<file path="config.mk">
export PLATFORM = ihp-sg13g2
export DESIGN_NAME = rx_ctrl_fsm
export DESIGN_NICKNAME = d
export VERILOG_FILES = /design/src/rtl/rx_ctrl_fsm.sv
export SDC_FILE = /design/constraint.sdc
export NUM_CORES = 1
export LEC_CHECK = 0
export ABC_AREA = 1
export BUFFER_PORTS_ARGS = -buffer_cell sg13g2_buf_2
export CELL_PAD_IN_SITES_DETAIL_PLACEMENT = 2
export CELL_PAD_IN_SITES_GLOBAL_PLACEMENT = 2
export CORE_MARGIN = 25
export CORE_UTILIZATION = 26
export CTS_BUF_LIST = sg13g2_buf_16
export DETAILED_ROUTE_END_ITERATION = 12
export PLACE_DENSITY_LB_ADDON = 0.1
export SLEW_MARGIN = 30
export SYNTH_ARGS = -nofsm -noshare
export SYNTH_HDL_FRONTEND = slang
export SYNTH_SLANG_ARGS = --single-unit
</file>
<file path="constraint.sdc">
create_clock -name CLK -period 1.5 [get_ports CLK]
set_input_delay 0.15 -clock CLK [delete_from_list [all_inputs] [get_ports CLK]]
set_output_delay 0.15 -clock CLK [all_outputs]
set_load 0.1 [all_outputs]
</file>
<file path="src/rtl/rx_ctrl_fsm.sv">
// -----------------------------------------------------------------------------
// rx_ctrl_fsm
//   Receive-side control FSM for an oversampled UART receiver. Detects the
//   falling edge of a start bit and tracks the position within the frame with
//   an edge counter (oversampling tick within a bit) and a bit counter.
//   It enables the start/parity/stop checkers and the deserializer on the last
//   tick of their bits. It then reports the frame as accepted (data_valid) or
//   rejected (frame_err) with a one-cycle pulse.
//
// Ports
//   CLK          in   rising-edge clock at the oversampling rate
//   RST          in   asynchronous active-low reset
//   RX_IN        in   serial line, idle high
//   PAR_EN       in   parity bit present (latched at frame start)
//   Prescale     in   oversampling ratio, 8/16/32 (latched at frame start)
//   strt_glitch  in   start-check result, 1 = glitch
//   par_err      in   parity-check result
//   stp_err      in   stop-check result
//   strt_chk_en  out  start-check enable (START bit-end cycle)
//   par_chk_en   out  parity-check enable (PARITY bit-end cycle)
//   stp_chk_en   out  stop-check enable (STOP bit-end cycle)
//   dat_samp_en  out  data-sampler enable (any non-IDLE state)
//   deser_en     out  deserializer shift enable (DATA bit-end cycle)
//   edge_cnt     out  edge position within the current bit
//   bit_cnt      out  bit index within the frame
//   data_valid   out  frame-accepted pulse
//   frame_err    out  frame-rejected pulse
// -----------------------------------------------------------------------------
module rx_ctrl_fsm (
  input  logic       CLK,
  input  logic       RST,
  input  logic       RX_IN,
  input  logic       PAR_EN,
  input  logic [5:0] Prescale,
  input  logic       strt_glitch,
  input  logic       par_err,
  input  logic       stp_err,
  output logic       strt_chk_en,
  output logic       par_chk_en,
  output logic       stp_chk_en,
  output logic       dat_samp_en,
  output logic       deser_en,
  output logic [5:0] edge_cnt,
  output logic [3:0] bit_cnt,
  output logic       data_valid,
  output logic       frame_err
);

  typedef enum logic [2:0] {
    ST_IDLE   = 3'd0,
    ST_START  = 3'd1,
    ST_DATA   = 3'd2,
    ST_PARITY = 3'd3,
    ST_STOP   = 3'd4
  } state_t;

  localparam logic [3:0] LAST_DATA_BIT = 4'd8;

  state_t     state_q;
  logic [5:0] edge_cnt_q;
  logic [3:0] bit_cnt_q;
  logic [5:0] pl_q;        // Prescale captured at frame start
  logic       par_en_q;    // PAR_EN captured at frame start
  logic       par_flag_q;  // parity error seen in the current frame
  logic       data_valid_q;
  logic       frame_err_q;

  logic       bit_end;

  // Last oversampling tick of the current bit. Out-of-range prescales still
  // wrap at pl_q-1 (pl_q=0 wraps at 63).
  assign bit_end = (edge_cnt_q == (pl_q - 6'd1));

  always_ff @(posedge CLK or negedge RST) begin
    if (!RST) begin
      state_q      <= ST_IDLE;
      edge_cnt_q   <= '0;
      bit_cnt_q    <= '0;
      pl_q         <= '0;
      par_en_q     <= 1'b0;
      par_flag_q   <= 1'b0;
      data_valid_q <= 1'b0;
      frame_err_q  <= 1'b0;
    end else begin
      // Result pulses last one cycle unless re-armed below.
      data_valid_q <= 1'b0;
      frame_err_q  <= 1'b0;

      if (state_q == ST_IDLE) begin
        edge_cnt_q <= '0;
        bit_cnt_q  <= '0;
        if (!RX_IN) begin
          state_q    <= ST_START;
          pl_q       <= Prescale;
          par_en_q   <= PAR_EN;
          par_flag_q <= 1'b0;
        end
      end else begin
        // Common bit timing for all in-frame states; transitions back to
        // IDLE override the counters to zero below.
        if (bit_end) begin
          edge_cnt_q <= '0;
          bit_cnt_q  <= bit_cnt_q + 4'd1;
        end else begin
          edge_cnt_q <= edge_cnt_q + 6'd1;
        end

        case (state_q)
          ST_START: begin
            if (bit_end) begin
              if (strt_glitch) begin
                state_q    <= ST_IDLE;
                edge_cnt_q <= '0;
                bit_cnt_q  <= '0;
              end else begin
                state_q <= ST_DATA;
              end
            end
          end

          ST_DATA: begin
            if (bit_end && (bit_cnt_q == LAST_DATA_BIT)) begin
              state_q <= par_en_q ? ST_PARITY : ST_STOP;
            end
          end

          ST_PARITY: begin
            if (bit_end) begin
              par_flag_q <= par_err;
              state_q    <= ST_STOP;
            end
          end

          ST_STOP: begin
            if (bit_end) begin
              state_q    <= ST_IDLE;
              edge_cnt_q <= '0;
              bit_cnt_q  <= '0;
              if (stp_err || par_flag_q) begin
                frame_err_q <= 1'b1;
              end else begin
                data_valid_q <= 1'b1;
              end
            end
          end

          default: begin
            state_q    <= ST_IDLE;
            edge_cnt_q <= '0;
            bit_cnt_q  <= '0;
          end
        endcase
      end
    end
  end

  // Enables are pure decodes of the registered state and edge counter.
  always_comb begin
    strt_chk_en = 1'b0;
    par_chk_en  = 1'b0;
    stp_chk_en  = 1'b0;
    deser_en    = 1'b0;
    dat_samp_en = (state_q != ST_IDLE);
    case (state_q)
      ST_START:  strt_chk_en = bit_end;
      ST_DATA:   deser_en    = bit_end;
      ST_PARITY: par_chk_en  = bit_end;
      ST_STOP:   stp_chk_en  = bit_end;
      default:   ;
    endcase
  end

  assign edge_cnt   = edge_cnt_q;
  assign bit_cnt    = bit_cnt_q;
  assign data_valid = data_valid_q;
  assign frame_err  = frame_err_q;

endmodule
</file>
# == After elaboration in Yosys (flattened, before gate mapping) ==
# Cells that the tools add are included.
# W data, S select, Z words.
# word_totals
latch_bits,0
romBits,0
n_memories,0
wordCells,70
regBits,23
ram_bits,0
# classes
magnitude_cmp,0
div,0
n_reduce_logical,10
eq_ne,11
multipliers,0
n_mux,37
n_shift,0
addsub,3
bitwise,1
# ops
operator,count
$mux W6,5
$mux W3,7
$mux W4,5
$pmux W6 S3,1
$mux W1,16
$ne A3 B3 Y1 const B,4
$pmux W3 S4,1
$pmux W4 S3,1
$add A6 B1 Y6 const B,1
$eq A3 B2 Y1 const B,2
$eq A6 B6 Y1,1
$sub A6 B1 Y6 const B,1
$reduce_and A5 Y1,1
$add A4 B1 Y4 const B,1
$eq A4 B4 Y1 const B,1
$reduce_bool A2 Y1,2
$eq A3 B1 Y1 const B,1
$eq A3 B3 Y1 const B,1
$logic_not A3 Y1,1
$reduce_and A3 Y1,1
$reduce_bool A3 Y1,1
$mux W2,1
$ne A2 B2 Y1 const B,1
$reduce_and A2 Y1,1
other kinds (4),4

# == Logic depth before layout (Yosys ltp) ==
# logic_depth
word_depth,7
mapped_depth,15
ltp_nobuf,15

# == Worst setup path before layout ==
# No wires, ideal clock.
# synth_path
path_type,flip-flop to flip-flop
startpoint,register edge_cnt_q[1] (netlist: edge_cnt[1])
endpoint,register par_flag_q
synth_period_minus_slack_ns,2.438
setup_ns,0.173
path_slack_ns,-0.938
arrival_ns,2.265
path_stages_with_launch,10
required_ns,1.327
n_path_buf,0
path_cell_list,dfrbpq_1 xnor2_1 nand2_1 nand2_1 nor2b_2 nand2_2 nor2_2 inv_4 nor3_1 a21oi_1
# synth_between
elab_chain_len,3
# synth_rtl
item,line,rtl
from (decl),60,logic [5:0] edge_cnt_q;
from (signal assigned),105,edge_cnt_q <= edge_cnt_q + 6'd1;
$eq A6 B6 Y1,72,assign bit_end = (edge_cnt_q == (pl_q - 6'd1));
$reduce_bool A2 Y1 (no source line),-,
$reduce_and A3 Y1 (no source line),-,
to (signal assigned),129,par_flag_q <= par_err;
to (decl),64,logic par_flag_q;
# No other way between the ends.
# A chain may end at the register's enable or synchronous reset.

# == Final worst setup path ==
# layout_path
startpoint,register pl_q[0]
endpoint,output par_chk_en
# layout_between
elab_chain_len,3
# layout_rtl
item,line,rtl
from (decl),62,logic [5:0] pl_q;
from (signal assigned),94,pl_q <= Prescale;
$sub A6 B1 Y6,72,
$eq A6 B6 Y1,72,
$mux W1,164,case (state_q)
to (decl),39,"output logic par_chk_en,"
# No other way between the ends.

==> metrics.cfg <==
[sta]
fin_crit_ns = 1.39
hold_viol = 0
setup_ws_ns = 0.115
rsz0062_at_grt = yes
skew_ns = 0.000735
slew-limit-headroom_pct = 90.9
worstMarginPinSlew_ns = 0.227
period_share_pct = 92.4
slew_violations = 0
setup_violations = 0
timing.fmax_ghz = 0.722
drv_fanout = 0

[cells_and_area]
postLayoutCellArea_sq_um = 2970
fin_nets = 224
final_util_pct = 34.8
syn_to_final_growth_pct = 27.7
final_common_cell = nand2_1
final_cell_mix = 28 x nand2_1, 26 x buf_2, 25 x nor2_1, 23 x inv_1, 17 x dfrbpq_1
n_antenna_cell = 0
nFillCells = 613
drive_gt1_share_pct = 28.3

[logic_synthesis]
syn_nets = 177
syn_area_per_cell_sq_um = 14.2
synth_area_sq_um = 2320
ys_ff_latch = 23
synth_cell_types = 22
synthMuxAreaShare_pct = 1.56
synth_seq_area_share_pct = 48.5
syn_inst = 164
synth_top_area_share_pct = 48.5
yosys.area_share.simple_pct = 30.8
synth.area.top_cells = dfrbpq_1 48%, nand2_1 8.7%, nor2_1 8.1%
synth_compound_area_share_pct = 9.29
synth-xor-area-share_pct = 3.12
yosysTopAreaCell = dfrbpq_1
synth_comb_area_leader = simple AND/OR/NAND/NOR gates
yosysWarnings = 1

[clock_network]
holdBufCountCts = 0
cts.sinks = 23
cts-htree-levels = 2
cts_made_buffers = 5
cts-root-buf = buf_16
cts_tree = done
clock_latency_ns = 0.13
cts_buffer_depth = 2
clk_pin_slew_ns = 0.02

[setup_path]
worstPathRequired_ns = 1.35
path_max_fanout = 7
crit_type = reg2out
slowest_delay_ns = 0.20
crit_arrival_ns = 1.24
cp_slowest_cell = dfrbpq_1
cp-end-kind = output pin
crit_chain = nor2_2 > buf_1 > xnor2_1 > nand2_1 > nand2_1 > nor2b_2 > nand2_2 > nor2_2 > inv_4 > nor3_2 > buf_8
worstSetupStartpointType = register
r2r_cells = 15

[floorplanning]
rows = 24
taps = 0
die_y_um = 145
die_area_sq_um = 20900
io_pins = 30
fp.coreArea_sq_um = 8530
initial_core_util_pct = 27.2
dieWidth_um = 145

[drt]
drc = 0
dr.pass1.iters = 4
totalWireLength_mm = 5.64
wire_per_inst_um = 26.6
ant_nets = 0
drt_iter0_markers = 42
via_count = 1201
viasPerCell = 5.67

[status]
status = complete, no violations

[global_route]
use_metal3_pct = 5.54
grt_start_max_net_pins = 9
grt_pass1_wl_mm = 8.88
grt_util_metal2_pct = 9.95
grt_overflow = 0
grt_use_total_pct = 3.74
busiest_layer = Metal2
grt_pass1_vias = 1347
grt_antenna_before_repair = 0
grt_util_metal4_pct = 0

[power]
p_per_area_nw_per_um2 = 930
peakVddDrop_mv = 11.3
power_switching_mw = 0.909
comb_power_share_pct = 31.7
clock_power_share_pct = 24.8
swShare_pct = 32.9
internal-power_mw = 1.85
p_seq_share_pct = 43.5
total_power_mw = 2.76
power.leakage_nw = 356

[place]
numPortBuffers = 29
place_congestion = 0.477
place_area_sq_um = 2650
pre_cts_ws_ns = 0.0381
dpl.hpwl_mm = 4.65

[hold_path]
hold_path.class = in2reg
hold_depth = 3

[job]
max_cap_violations = 0

-- cells in the mapped netlist --
library cell	n
a21oi_1	12
a21oi_2	1
a221oi_1	2
buf_1	1
dfrbpq_1	23
inv_1	22
inv_4	1
inv_8	1
mux2_1	2
nand2_1	28
nand2_2	8
nand2b_1	2
nand3_1	9
nand4_1	1
nor2_1	26
nor2_2	3
nor2b_1	2
nor2b_2	1
nor3_1	7
o21ai_1	7
xnor2_1	4
xor2_1	1
-- logic make-up after synthesis --
group / after synthesis
buffers and inverters: 25
AOI/OAI and AO/OA: 22
DFF: 23
and+or+nand+nor: 87
xor gates and xnor gates: 5
muxes: 2
-- final cells by class --
| class | instances | area [sq um] | share of cell area, % |
|---|---|---|---|
| Inverter | 24 | 152 | 5.13 |
| Multi-Input combinational cell | 116 | 1050 | 35.5 |
| Sequential cell | 23 | 1140 | 38.3 |
| Timing Repair Buffer | 41 | 383 | 12.9 |
| Clock buffer | 5 | 227 | 7.64 |
| Clock inverter | 3 | 16.3 | 0.550 |
-- power by group through the flow --
stage | Combinational [mW] | Clock [mW] | Sequential, mW
3_3_place_gp | 0.862 | 0 | 1.20
5_1_grt | 0.972 | 0.729 | 1.22
6_report | 0.876 | 0.685 | 1.20
2_1_floorplan | 0.531 | 0 | 1.30
4_1_cts | 0.887 | 0.696 | 1.20
3_5_place_dp | 0.878 | 0 | 1.21
-- timing repair --
item	4_1_cts	5_1_grt
setup endpoints to repair	4	5
setup buffers	2	4
pin swaps	1	3
gates resized for setup	4	4
-- path summary, 6_finish.rpt --
path,startpoint,slack [ns],to
max in group asynchronous,RST,0.83,edge_cnt[0]$_DFF_PN0_
worst max-delay path,pl_q[0]$_DFFE_PN0P_,0.11,par_chk_en
worst min-delay path,Prescale[2],0.20,pl_q[2]$_DFFE_PN0P_
min in group asynchronous,RST,0.28,data_valid$_DFF_PN0_
worst max register to register,pl_q[0]$_DFFE_PN0P_,0.14,bit_cnt[3]$_DFF_PN0_
worst min register to register,edge_cnt[0]$_DFF_PN0_,0.29,edge_cnt[0]$_DFF_PN0_
-- per-stage QoR --
step	std cells	setup TNS, ns	hold slack (ns)
2_1_floorplan	164	-0.656	0.247
3_3_place_gp	198	0	0.286
3_5_place_dp	198	0	0.282
4_1_cts	208	0	0.196
5_1_grt	212	-0.00464	0.205
6_report	212	0	0.204
-- flip-flops by register name (all words and copies together) (netlist names) --
signal	cells
state_q	3
edge_cnt	6
bit_cnt	4
par_flag_q	1
pl_q	6
data_valid	1
par_en_q	1
frame_err	1
-- metal layers --
layer / up-vias / routed length, um
Metal5: - / 0
Metal4: 0 / 74
Metal3: 18 / 2320
Metal2: 547 / 3250
Metal1: 636 / -
-- critical path: cells and delay by family, from the launching register on --
family / cells / cell delay [ns]
buffers and inverters: 3 / 0.30
DFF: 1 / 0.20
xor gates and xnor gates: 1 / 0.06
and+or+nand+nor: 7 / 0.55
Power figures use the tool's default switching activity.
